<file path="src/rtl/cache_arb_pkg.sv">
// ----------------------------------------------------------------------------
// cache_arb_pkg
// Shared types and helpers for the two-master cache port arbiter.
//   master_id_t     : 1-bit master identifier (0 = instruction, 1 = data)
//   arb_state_t     : IDLE / HOLD lock state of the arbiter
//   fifo_cnt_width(): bits needed to count 0..depth outstanding entries
// ----------------------------------------------------------------------------
package cache_arb_pkg;

  typedef logic master_id_t;

  localparam master_id_t MASTER_INSTR = 1'b0;
  localparam master_id_t MASTER_DATA  = 1'b1;

  typedef enum logic {
    ARB_IDLE = 1'b0,
    ARB_HOLD = 1'b1
  } arb_state_t;

  // The count must represent both "empty" (0) and "full" (depth).
  function automatic int unsigned fifo_cnt_width(input int unsigned depth);
    return $clog2(depth + 1);
  endfunction

endpackage

</file>
<file path="src/rtl/arb_id_fifo.sv">
// ----------------------------------------------------------------------------
// arb_id_fifo
// In-order FIFO of master IDs, one entry per granted-but-unanswered transfer.
// The head names the master that owns the next response from the cache.
//   clk, rst_n : clock / asynchronous active-low reset (clears to empty)
//   push_i     : write din_i (ignored when full)
//   pop_i      : drop the head entry (ignored when empty)
//   din_i      : master ID to enqueue
//   dout_o     : master ID at the head (meaningful only when !empty_o)
//   full_o     : DEPTH entries held, from the registered count
//   empty_o    : no entries held
// ----------------------------------------------------------------------------
module arb_id_fifo
  import cache_arb_pkg::*;
#(
  parameter int unsigned DEPTH = 2
) (
  input  logic       clk,
  input  logic       rst_n,
  input  logic       push_i,
  input  logic       pop_i,
  input  master_id_t din_i,
  output master_id_t dout_o,
  output logic       full_o,
  output logic       empty_o
);

  localparam int unsigned CNT_W = fifo_cnt_width(DEPTH);
  localparam int unsigned PTR_W = (DEPTH > 1) ? $clog2(DEPTH) : 1;
  localparam logic [CNT_W-1:0] CNT_FULL = CNT_W'(DEPTH);
  localparam logic [PTR_W-1:0] PTR_LAST = PTR_W'(DEPTH - 1);

  master_id_t       mem_q [DEPTH];
  logic [PTR_W-1:0] wr_ptr_q, wr_ptr_d;
  logic [PTR_W-1:0] rd_ptr_q, rd_ptr_d;
  logic [CNT_W-1:0] cnt_q, cnt_d;
  logic             do_push, do_pop;

  assign full_o  = (cnt_q == CNT_FULL);
  assign empty_o = (cnt_q == '0);
  assign dout_o  = mem_q[rd_ptr_q];

  assign do_push = push_i & ~full_o;
  assign do_pop  = pop_i & ~empty_o;

  always_comb begin
    // NOTE: every signal driven here gets a default first so no path leaves
    // it unassigned; otherwise synthesis infers a latch.
    wr_ptr_d = wr_ptr_q;
    rd_ptr_d = rd_ptr_q;
    cnt_d    = cnt_q;

    if (do_push) wr_ptr_d = (wr_ptr_q == PTR_LAST) ? '0 : wr_ptr_q + PTR_W'(1);
    if (do_pop)  rd_ptr_d = (rd_ptr_q == PTR_LAST) ? '0 : rd_ptr_q + PTR_W'(1);

    // A simultaneous push and pop leaves the count unchanged.
    unique case ({do_push, do_pop})
      2'b10:   cnt_d = cnt_q + CNT_W'(1);
      2'b01:   cnt_d = cnt_q - CNT_W'(1);
      default: cnt_d = cnt_q;
    endcase
  end

  // NOTE: state registers use non-blocking assignments so every flop samples
  // the pre-edge values of its neighbours, matching the hardware.
  always_ff @(posedge clk or negedge rst_n) begin
    if (!rst_n) begin
      wr_ptr_q <= '0;
      rd_ptr_q <= '0;
      cnt_q    <= '0;
    end else begin
      wr_ptr_q <= wr_ptr_d;
      rd_ptr_q <= rd_ptr_d;
      cnt_q    <= cnt_d;
    end
  end

  // NOTE: storage is deliberately not reset; the count and pointers alone
  // decide validity, and leaving the array reset-free keeps it plain RAM/flops.
  always_ff @(posedge clk) begin
    if (do_push) mem_q[wr_ptr_q] <= din_i;
  end

endmodule

</file>
<file path="src/rtl/cache_port_arbiter.sv">
// ----------------------------------------------------------------------------
// cache_port_arbiter
// Shares the cache processor-side port between the instruction fetch (m0) and
// data (m1) ports using the req/gnt/rvalid protocol. Round-robin arbitration;
// a request that the cache stalls is locked in (HOLD) until granted. Responses
// are steered back in order via a FIFO of master IDs.
//   clk, rst_n                 : clock / asynchronous active-low reset
//   mX_req_i / mX_gnt_o        : master request / grant
//   mX_addr_i, mX_we_i,
//   mX_be_i, mX_wdata_i        : master request fields
//   mX_rvalid_o, mX_rdata_o    : master response (rdata shared from cache)
//   s_req_o / s_gnt_i          : request to / grant from the cache
//   s_addr_o, s_we_o,
//   s_be_o, s_wdata_o          : request fields of the selected master
//   s_rvalid_i, s_rdata_i      : cache response
//   err_o                      : sticky flag, response with nothing outstanding
// ----------------------------------------------------------------------------
module cache_port_arbiter
  import cache_arb_pkg::*;
#(
  parameter int unsigned ADDR_WIDTH      = 16,
  parameter int unsigned DATA_WIDTH      = 32,
  parameter int unsigned MAX_OUTSTANDING = 2
) (
  input  logic                    clk,
  input  logic                    rst_n,
  // master 0: instruction fetch
  input  logic                    m0_req_i,
  output logic                    m0_gnt_o,
  output logic                    m0_rvalid_o,
  input  logic [ADDR_WIDTH-1:0]   m0_addr_i,
  input  logic                    m0_we_i,
  input  logic [DATA_WIDTH/8-1:0] m0_be_i,
  input  logic [DATA_WIDTH-1:0]   m0_wdata_i,
  output logic [DATA_WIDTH-1:0]   m0_rdata_o,
  // master 1: data
  input  logic                    m1_req_i,
  output logic                    m1_gnt_o,
  output logic                    m1_rvalid_o,
  input  logic [ADDR_WIDTH-1:0]   m1_addr_i,
  input  logic                    m1_we_i,
  input  logic [DATA_WIDTH/8-1:0] m1_be_i,
  input  logic [DATA_WIDTH-1:0]   m1_wdata_i,
  output logic [DATA_WIDTH-1:0]   m1_rdata_o,
  // cache side
  output logic                    s_req_o,
  input  logic                    s_gnt_i,
  input  logic                    s_rvalid_i,
  output logic [ADDR_WIDTH-1:0]   s_addr_o,
  output logic                    s_we_o,
  output logic [DATA_WIDTH/8-1:0] s_be_o,
  output logic [DATA_WIDTH-1:0]   s_wdata_o,
  input  logic [DATA_WIDTH-1:0]   s_rdata_i,
  output logic                    err_o
);

  arb_state_t state_q, state_d;
  master_id_t lock_id_q, lock_id_d;
  master_id_t rr_ptr_q, rr_ptr_d;
  master_id_t sel;
  master_id_t fifo_head;
  logic       err_q, err_d;
  logic [1:0] req_vec;
  logic       sel_req;
  logic       accept;
  logic       rsp_ok;
  logic       fifo_full, fifo_empty;

  // Requests are masked while reset is asserted so s_req_o drops at once and
  // the field mux falls back to rr_ptr (= m0) during reset.
  assign req_vec = {m1_req_i, m0_req_i} & {2{rst_n}};

  // Selected master: the locked one in HOLD, otherwise priority holder first.
  always_comb begin
    sel = rr_ptr_q;
    if (state_q == ARB_HOLD)      sel = lock_id_q;
    else if (req_vec[rr_ptr_q])   sel = rr_ptr_q;
    else if (req_vec[~rr_ptr_q])  sel = ~rr_ptr_q;
  end

  assign sel_req = req_vec[sel];
  assign accept  = s_req_o & s_gnt_i;
  assign rsp_ok  = s_rvalid_i & ~fifo_empty;

  // --------------------------------------------------------------------------
  // Lock FSM: state register / next-state / outputs
  // --------------------------------------------------------------------------
  always_ff @(posedge clk or negedge rst_n) begin
    if (!rst_n) begin
      state_q   <= ARB_IDLE;
      lock_id_q <= MASTER_INSTR;
    end else begin
      state_q   <= state_d;
      lock_id_q <= lock_id_d;
    end
  end

  always_comb begin
    state_d   = state_q;
    lock_id_d = lock_id_q;
    unique case (state_q)
      ARB_IDLE: begin
        // A stalled request is frozen so its fields stay stable until granted.
        if (s_req_o && !s_gnt_i) begin
          state_d   = ARB_HOLD;
          lock_id_d = sel;
        end
      end
      ARB_HOLD: begin
        // While the FIFO is full s_req_o is low, so the lock simply persists.
        if (accept) state_d = ARB_IDLE;
      end
      default: state_d = ARB_IDLE;
    endcase
  end

  always_comb begin
    s_req_o     = sel_req & ~fifo_full;
    m0_gnt_o    = s_gnt_i & s_req_o & (sel == MASTER_INSTR);
    m1_gnt_o    = s_gnt_i & s_req_o & (sel == MASTER_DATA);
    m0_rvalid_o = rsp_ok & (fifo_head == MASTER_INSTR);
    m1_rvalid_o = rsp_ok & (fifo_head == MASTER_DATA);
    s_addr_o    = (sel == MASTER_DATA) ? m1_addr_i  : m0_addr_i;
    s_we_o      = (sel == MASTER_DATA) ? m1_we_i    : m0_we_i;
    s_be_o      = (sel == MASTER_DATA) ? m1_be_i    : m0_be_i;
    s_wdata_o   = (sel == MASTER_DATA) ? m1_wdata_i : m0_wdata_i;
  end

  assign m0_rdata_o = s_rdata_i;
  assign m1_rdata_o = s_rdata_i;
  assign err_o      = err_q;

  // --------------------------------------------------------------------------
  // Round-robin pointer and sticky error
  // --------------------------------------------------------------------------
  always_comb begin
    rr_ptr_d = accept ? ~sel : rr_ptr_q;
    err_d    = err_q | (s_rvalid_i & fifo_empty);
  end

  always_ff @(posedge clk or negedge rst_n) begin
    if (!rst_n) begin
      rr_ptr_q <= MASTER_INSTR;
      err_q    <= 1'b0;
    end else begin
      rr_ptr_q <= rr_ptr_d;
      err_q    <= err_d;
    end
  end

  // --------------------------------------------------------------------------
  // Outstanding-transfer ID FIFO
  // --------------------------------------------------------------------------
  arb_id_fifo #(
    .DEPTH (MAX_OUTSTANDING)
  ) u_id_fifo (
    .clk     (clk),
    .rst_n   (rst_n),
    .push_i  (accept),
    .pop_i   (rsp_ok),
    .din_i   (sel),
    .dout_o  (fifo_head),
    .full_o  (fifo_full),
    .empty_o (fifo_empty)
  );

endmodule
</file>
<file path="config.mk">
export PLATFORM = ihp-sg13g2
export DESIGN_NAME = cache_port_arbiter
export DESIGN_NICKNAME = d
export VERILOG_FILES = /design/src/rtl/cache_arb_pkg.sv /design/src/rtl/arb_id_fifo.sv /design/src/rtl/cache_port_arbiter.sv
export SDC_FILE = /design/constraint.sdc
export NUM_CORES = 1
export LEC_CHECK = 0
export BUFFER_PORTS_ARGS = -buffer_cell sg13g2_buf_2
export CAP_MARGIN = 20
export CORE_UTILIZATION = 34
export DETAILED_ROUTE_END_ITERATION = 6
export GPL_TIMING_DRIVEN = 0
export PLACE_DENSITY = 0.9
export SYNTH_ARGS = -nofsm -noshare
export SYNTH_HDL_FRONTEND = slang
export SYNTH_HIERARCHICAL = 1
export SYNTH_SLANG_ARGS = --single-unit
</file>
<file path="constraint.sdc">
create_clock -name clk -period 2.25 [get_ports clk]
set_clock_uncertainty 0.15 [all_clocks]
set_input_delay 0.1125 -clock clk [delete_from_list [all_inputs] [get_ports clk]]
set_output_delay 0.1125 -clock clk [all_outputs]
set_load 0.05 [all_outputs]
</file>
==> results of run 1 <==
cell usage after synthesis:
cell type   n
buf_8       2
a22oi_1     1
nor2b_1     6
nand2b_1    3
nand2_1     3
buf_1      64
o21ai_1     6
buf_4       2
a21oi_1     5
a221oi_1    1
tiehi       1
nand3b_1    2
mux2_1     56
nand3_1     3
a21o_1      3
dfrbpq_1   10
xnor2_1     1
and2_1      4
inv_1       7
buf_2       2
nand2b_2    1
nor2_1      5
area by class of cell:
class | instances | area (um2) | share of cell area (%)
inverter | 7 | 38.1 | 0.793
tie | 2 | 14.5 | 0.302
multi-input combinational | 100 | 1440 | 29.9
sequential | 10 | 490 | 10.2
timing repair buffer | 244 | 2220 | 46.3
clock buffer | 3 | 43.5 | 0.906
buffer | 70 | 559 | 11.6
cells by family after synthesis:
logic type	after synthesis	share of synthesized area, %
buffers and inverters	77	23.6
multiplexers	56	40.1
AND/OR/NAND/NOR	27	9.61
AO/OA/AOI/OAI	16	6.45
flip-flops	10	19.4
XOR/XNOR	1	0.573
other	1	0.287
repair_timing:
item	4_1_cts	5_1_grt
endpoints found under the hold margin	5	0
gates resized for setup	0	1
hold buffers	3	0
endpoints found under the setup margin	0	13
setup buffers	0	0
metal layers:
metal,part of all wire [%],track usage (%),routed length [um]
Metal5,0,0,0
Metal4,1.8,0.355,234
Metal3,39,15.2,5160
Metal2,60,31.7,7950
report_power, final:
part / internal, W / switching, W
Clock: 0.0000489 / 0.0000379
Combinational: 0.000896 / 0.00133
Sequential: 0.000345 / 0.0000465
sequential cells by signal, summed over array words and instances (netlist names):
name,count
u_id_fifo/cnt_q,2
u_id_fifo/mem_q,2
err_o,1
lock_id_q,1
rr_ptr_q,1
state_q,1
u_id_fifo/rd_ptr_q,1
u_id_fifo/wr_ptr_q,1
per-stage QoR:
step | setup slack [ns] | instance area, um2 | total power, W | utilization (%)
2_1_floorplan | 0.776 | 2540 | 0.00201 | -
3_3_place_gp | 0.583 | 4660 | 0.00254 | 65.2
3_5_place_dp | 0.0411 | 4710 | 0.00262 | 65.9
4_1_cts | 0.0766 | 4800 | 0.00271 | 67.2
5_1_grt | 0.0823 | 4810 | 0.00283 | 67.3
6_report | 0.242 | 4810 | 0.00271 | 67.3
placed cells by master, fill, tap and decap left out:
master and count:
a21o_1 3, a21oi_1 5, a221oi_1 1, a22oi_1 1, and2_1 4, buf_1 70
buf_2 237, buf_4 5, buf_8 2, dfrbpq_1 10, dlygate4sd3_1 3, inv_1 7
mux2_1 56, nand2_1 3, nand2b_1 3, nand2b_2 1, nand3_1 3, nand3b_1 2
nor2_1 5, nor2b_1 6, o21ai_1 6, tiehi 2, xnor2_1 1
how the worst max path moves through the flow:
stage                                         startpoint                              to  slack, ns  cells after the start
final                                              rst_n                   s_wdata_o[14]       0.24                     11
after detailed placement                           rst_n                   s_wdata_o[28]       0.04                     11
after floorplan           u_id_fifo/cnt_q[0]$_DFFE_PN0P_  u_id_fifo/cnt_q[1]$_DFFE_PN0P_       0.78                      9
after CTS                                          rst_n                   s_wdata_o[28]       0.08                     11
after global placement    u_id_fifo/cnt_q[0]$_DFFE_PN0P_  u_id_fifo/cnt_q[1]$_DFFE_PN0P_       0.58                      9
after global routing                               rst_n                   s_wdata_o[28]       0.08                     11
==> out/metrics.cfg, run 1 <==
[floorplanning]
ios=267
dieHeight_um=121
die-area_mm2=0.0147
taps=0
initial_utilization_pct=35.4
core_mm2=0.00715
die_w_um=121
fp-row-count=22

[layout]
antenna_cells=0
fillers=382
syn_to_final_growth_pct=89.9
final_nets=582
drive_gt1_share_pct=56.2
layout.cells.non_filler=436

[setup_path]
r2r_cells=9
rrSetupSlack_ns=0.53
r2r-end=u_id_fifo/cnt_q[1]$_DFFE_PN0P_
required_ns=1.99
cp-end-kind=primary output
reg2reg_from=u_id_fifo/cnt_q[0]$_DFFE_PN0P_
cpMostUsedCell=buf_2
cp_slowest_cell=mux2_1
cp-start-kind=input pin
crit_fanout=8
arrival_ns=1.75
path_class=in -> out
crit_buf_inv=7
path_delay_family=buffers and inverters
max_stage_delay_ns=0.22
worstPathCellList=buf_2 -> buf_1 -> a21o_1 -> a22oi_1 -> o21ai_1 -> buf_4 -> buf_2 -> buf_8 -> buf_1 -> mux2_1 -> buf_2

[yosys]
synth-seq-cells=10
syn_inst=188
synth_area_leader_cell=mux2_1
ys.warnings.count=4
yosysTopAreaCellShare_pct=40.1
synth_area_leaders=mux2_1 (40%), dfrbpq_1 (19%), buf_1 (18%), nor2b_1 (2.2%), o21ai_1 (2.2%)
syn_area_per_cell_um2=13.5
ys_seq_area_share_pct=19.4
synth_area_mm2=0.00253
yosys.cell_types.count=22

[clocking]
cts-root-buf=buf_4
cts_made_buffers=3
cts_sinks=10
clk_pin_slew_ns=0.04
clock_path_buffers=2
clk_latency_ns=0.17
htreeDepth=1
cts_tree=done

[sta]
drv_fanout=0
post-route-period-util_pct=89.3
drv_slew=0
finalHoldViolations=0
timing.fmax_mhz=498
max_slew_margin_pct=86.3
whs_ns=0.133
finalCriticalPeriod_ns=2.01
rsz0062_at_grt=no
tns_ns=0
setup_viol=0
worstMarginPinSlew_ns=0.343

[global_routing]
grt-ovfl-total=0
first_global_vias=2015
grt_pass1_wl_um=17600
grt_max_degree=9
grt_antenna_before_repair=0
grt_usage_pct=11.3

[hold_path]
whs_path_depth=1
min_from=err_o$_DFF_PN0_
hp-class=reg -> reg
hold_path_end=err_o$_DFF_PN0_

[placed_design]
place_hpwl_um=12500
portBuffers=234
gp_congestion=0.506
placed_cells=430

[route]
avgViaCountPerCell=4.68
wl_per_cell_um=30.6
drtIter0Drc=90
drtAntennaViolNets=0
drc=0
firstDrtPassIters=4
drt-total-wl_um=13300
vias=2042

[run_status]
status=finished clean

[flow_run]
maxCapViolations=0

[power]
worst_ir_drop_vdd_mv=4.70
p_per_area_mw_per_mm2=563
leakagePower_nw=186

(Power assumes the default switching activity.)
==> run 2, diff against run 1 <==
--- a/config.mk
+++ b/config.mk
@@ -16,2 +16,3 @@
 export SYNTH_HIERARCHICAL = 1
 export SYNTH_SLANG_ARGS = --single-unit
+export TNS_END_PERCENT = 20
--- a/constraint.sdc
+++ b/constraint.sdc
@@ -3,3 +3,3 @@
 set_input_delay 0.1125 -clock clk [delete_from_list [all_inputs] [get_ports clk]]
 set_output_delay 0.1125 -clock clk [all_outputs]
-set_load 0.05 [all_outputs]
+set_load 0.005 [all_outputs]
==> run 2 against run 1 <==
Against the previous run:
- register-to-register slack about the same
- first-iteration DRC count increased by 4.4%
- die area unchanged
- routed wire length about the same
- global-route usage unchanged
- critical path type unchanged
- largest cell class unchanged
- largest power group unchanged
==> out/metrics.cfg, run 2 (synthesis gave the netlist of run 1 again) <==
[layout]
final_cell_mix=buf_2 (236), buf_1 (71), mux2_1 (56)
reg_top3=u_id_fifo/cnt_q: 2 flops, u_id_fifo/mem_q: 2 flops
multi_input_area_mm2=0.00144
final_common_cell=buf_2
fillers=382
regArea_um2=490
drive_gt1_share_pct=56.0
antenna_cells=0
syn_to_final_growth_pct=89.8
layout.cells.non_filler=436
final_nets=582

[flow_run]
maxCapViolations=0

[clocking]
cts_sinks=10
clk_pin_slew_ns=0.04
htreeDepth=1
clock_path_buffers=2
cts_made_buffers=3
cts-root-buf=buf_4
cts_resized=0
post_cts.repair.setup_buffers=0
clk_latency_ns=0.17
cts_tree=done

[sta]
worstMarginPinSlew_ns=0.343
post-route-period-util_pct=91.4
finalCriticalPeriod_ns=2.06
whs_ns=0.133
drv_fanout=0
drv_slew=0
worst_slack_ns=0.193
rsz0062_at_grt=no
tns_ns=0
timing.fmax_mhz=486
setup_viol=0
finalHoldViolations=0
max_slew_margin_pct=86.3

[route]
firstDrtPassIters=4
drt-total-wl_um=13400
vias=2043
drtAntennaViolNets=0
avgViaCountPerCell=4.69
drtIter0Drc=94
wl_per_cell_um=30.6
drc=0

[power]
p_per_area_mw_per_mm2=400
p_total_w=0.00192
worst_ir_drop_vdd_mv=3.24
leakagePower_nw=186

[global_routing]
grt_antenna_before_repair=0
grt_usage_pct=11.3
grt_pass1_wl_um=17600
first_global_vias=2015
grt_max_degree=9
grt-ovfl-total=0

[floorplanning]
dieHeight_um=121
fp-row-count=22
ios=267
initial_utilization_pct=35.4
die-area_mm2=0.0147
die_w_um=121
taps=0
core_mm2=0.00715

[run_status]
status=finished clean

[placed_design]
portBuffers=234
placed_cells=430
gp_congestion=0.506
dpl_worst_slack_ns=0.101
place_hpwl_um=12500

[setup_path]
crit_fanout=8
required_ns=1.99
arrival_ns=1.79
cp-start-kind=input pin
cp-end-kind=primary output
path_class=in -> out

[hold_path]
hp-class=reg -> reg

run 2: cell types whose count changed in the layout (fill, tap and decap cells not counted):
| cell | previous run | this run |
|---|---|---|
| buf_2 | 237 | 236 |
| buf_1 | 70 | 71 |
run 2: timing repair:
item                       4_1_cts  5_1_grt
setup endpoints to repair        0        0
hold endpoints to repair         5        0
hold buffers                     3        0
run 2: critical path: stages:
cell	delay (ns)
buf_2	0.06
buf_1	0.19
a21o_1	0.16
a22oi_1	0.08
o21ai_1	0.16
buf_4	0.15
buf_1	0.23
buf_8	0.14
buf_1	0.21
mux2_1	0.22
buf_2	0.09
run 2: metal layers:
layer   wire length [um]  global-route usage [%]  up-vias
Metal5                 0                       0        -
Metal3              5150                    15.2       32
Metal1                 -                       -     1075
Metal4               220                   0.355        0
Metal2              7980                    31.7      936
run 2: final cells by class:
cell class                 instances  area share, %
tie                                2          0.302
clock buffer                       3          0.906
inverter                           7          0.793
timing repair buffer             244           46.3
multi-input combinational        100           29.9
sequential                        10           10.2
buffer                            70           11.6
run 2: worst paths after layout:
path                                                      from                        endpoint  slack, ns  cells after the start
worst max-delay path                                     rst_n                   s_wdata_o[14]       0.19                     11
worst min-delay path                           err_o$_DFF_PN0_                 err_o$_DFF_PN0_       0.13                      1
worst max register to register  u_id_fifo/cnt_q[0]$_DFFE_PN0P_  u_id_fifo/cnt_q[1]$_DFFE_PN0P_       0.53                      9
worst min register to register                 err_o$_DFF_PN0_                 err_o$_DFF_PN0_       0.13                      1
max in group asynchronous                                rst_n  u_id_fifo/rd_ptr_q$_DFFE_PN0P_       1.53                      2
min in group asynchronous                                rst_n                 err_o$_DFF_PN0_       0.19                      2
run 2: per-stage QoR:
| stage | area [um2] | util (%) |
|---|---|---|
| floorplan | 2540 | - |
| global placement | 4660 | 65.2 |
| detailed placement | 4710 | 65.9 |
| CTS | 4800 | 67.2 |
| global route | 4800 | 67.2 |
| finish | 4800 | 67.2 |
run 2: power by group:
group / switching, W / total (W) / internal [W]
Combinational: 0.000565 / 0.00144 / 0.000876
Clock: 0.0000379 / 0.0000869 / 0.0000489
Sequential: 0.0000465 / 0.000392 / 0.000345
Total: 0.000649 / 0.00192 / 0.00127
==> run 3, diff against run 2 <==
ABC_AREA = 1   (was not set)
CORE_UTILIZATION = 35   (was 34)
PLACE_DENSITY = 0.89   (was 0.9)
==> run 3 against run 2 <==
Against the previous run:
- hold slack worse by 0.13 ns
- fmax is 6.6% higher
- sequential power is 3% lower
- combinational power is 6% higher
- synthesized area is 7.6% higher
- worst setup slack better by 0.13 ns
- critical path depth is 2 higher
- first-iteration DRC count is 22% higher
==> out/metrics.cfg, run 3 <==
[run_status]
status=finished clean

[route]
drtIter0Drc=115
drtAntennaViolNets=0
drt-total-wl_um=13100
avgViaCountPerCell=4.64
drc=0
wl_per_cell_um=29.3
firstDrtPassIters=4
vias=2079

[placed_design]
placed_cells=444
place_hpwl_um=12400
gp_congestion=0.711
portBuffers=234

[sta]
whs_ns=0.00241
finalHoldViolations=0
setup_viol=0
max_slew_margin_pct=88.0
drv_slew=0
timing.fmax_mhz=518
drv_fanout=0
rsz0062_at_grt=no
finalCriticalPeriod_ns=1.93
tns_ns=0
worstMarginPinSlew_ns=0.301
post-route-period-util_pct=85.8

[yosys]
yosys.cell_types.count=25
synth_mux_area_share_pct=36.0
yosys.area_share.simple_pct=14.9
synthFlopType=dfrbpq_1
ys_seq_area_share_pct=18.0
synthXorXnorAreaFrac_pct=1.07
synth_area_leader_cell=mux2_1
synth_area_leaders=mux2_1 (36%), dfrbpq_1 (18%), buf_1 (17%), buf_16 (6.7%), nand2_1 (4.3%)
synth-seq-cells=10
synth_compound_area_share_pct=1.80
synth_area_mm2=0.00272
syn_inst=202
ys.warnings.count=4
yosysTopAreaCellShare_pct=36.0
synthTopCellsByCount=buf_1 (64), mux2_1 (54), nand2_1 (16)
synth_comb_area_leader=multiplexers
synth_most_common_cell=buf_1
syn_area_per_cell_um2=13.5

[clocking]
clk_pin_slew_ns=0.04
clock_path_buffers=2
clk_latency_ns=0.16
cts-root-buf=buf_4
htreeDepth=1
cts_tree=done
cts_sinks=10
post_cts.repair.setup_buffers=0
cts_made_buffers=3

[setup_path]
cp_slowest_cell=buf_2
worstPathCellList=buf_2 -> buf_1 -> nand2_2 -> nor2_2 -> nor2_1 -> nand2_2 -> nand2_2 -> buf_8 -> buf_2 -> buf_16 -> buf_1 -> mux2_1 -> buf_2
crit_fanout=8
path_class=in -> out
arrival_ns=1.67
r2r_cells=10
required_ns=1.99
max_stage_delay_ns=0.21
cp-end-kind=primary output
cp-start-kind=input pin

[global_routing]
first_global_vias=2165
grt_pass1_wl_um=18100
grt_max_degree=9
grt-ovfl-total=0
grt_antenna_before_repair=0
grt_usage_pct=11.1

[layout]
layout.cells.non_filler=448
antenna_cells=0
reg_top3=u_id_fifo/cnt_q: 2 flops, u_id_fifo/mem_q: 2 flops
fillers=374
syn_to_final_growth_pct=82.3
final_common_cell=buf_2
drive_gt1_share_pct=56.7
final_cell_mix=buf_2 (235), buf_1 (70), mux2_1 (54)
utilization_pct=68.0
final_nets=594

[flow_run]
maxCapViolations=0

[floorplanning]
fp-row-count=22
ios=267
core_mm2=0.00730
die_w_um=123
dieHeight_um=123
initial_utilization_pct=37.3
die-area_mm2=0.0152
taps=0

[power]
worst_ir_drop_vdd_mv=3.83
p_total_w=0.00199
leakagePower_nw=193
p_per_area_mw_per_mm2=400

[hold_path]
hp-class=in -> async

[run 3: cell type report]
| type | instances | area, um2 | share of cell area (%) |
|---|---|---|---|
| repair buffers | 242 | 2190 | 44.1 |
| multi-input cells | 108 | 1460 | 29.5 |
| inverters | 13 | 78.0 | 1.57 |
| clock buffers | 3 | 43.5 | 0.877 |
| flip-flops and latches | 10 | 490 | 9.86 |
| plain buffers | 70 | 684 | 13.8 |
| tie cells | 2 | 14.5 | 0.292 |
[run 3: power by group]
group	total (W)	switching (W)	internal (W)
clock	0.0000813	0.0000325	0.0000487
sequential	0.000380	0.0000401	0.000340
combinational	0.00153	0.000575	0.000951
total	0.00199	0.000648	0.00134
[run 3: critical path, delay by kind of cell]
kind	cells	cell delay, ns
and+or+nand+nor	5	0.36
muxes	1	0.21
buffers and inverters	7	0.99
[run 3: final timing paths]
check                                  start                              to  slack (ns)
max                                    rst_n                   s_wdata_o[19]        0.32
min                                    rst_n               state_q$_DFF_PN0_       0.002
max reg2reg                state_q$_DFF_PN0_  u_id_fifo/cnt_q[1]$_DFFE_PN0P_        0.75
min reg2reg                  err_o$_DFF_PN0_                 err_o$_DFF_PN0_        0.14
max in group asynchronous              rst_n           lock_id_q$_DFFE_PN0P_        1.68
min in group clk                     s_gnt_i            rr_ptr_q$_DFFE_PN0P_        0.04
[run 3: kinds of logic after synthesis]
| group | count (synthesis) |
|---|---|
| AOI/OAI and AO/OA | 5 |
| muxes | 54 |
| other | 1 |
| DFF | 10 |
| buffers and inverters | 83 |
| xor gates and xnor gates | 2 |
| and+or+nand+nor | 47 |
[run 3: repair_timing]
| action | in CTS | in global routing |
|---|---|---|
| hold buffers | 1 | 0 |
| endpoints found under the hold margin | 1 | 0 |
| resized for setup | 0 | 1 |
| setup endpoints to repair | 0 | 26 |
[run 3: metrics by stage]
step,area (um2),setup slack [ns]
after CTS,4960,0.115
after global routing,4970,0.178
after detailed placement,4900,0.126
final,4970,0.320
after global placement,4850,0.718
after floorplan,2730,0.982
[run 3: metal layers]
layer | GRT usage, % | vias to the layer above | wire (um)
Metal1 | - | 1101 | -
Metal2 | 30.1 | 925 | 7660
Metal3 | 16.2 | 53 | 5230
Metal4 | 0 | 0 | 254
Metal5 | 0 | - | 0
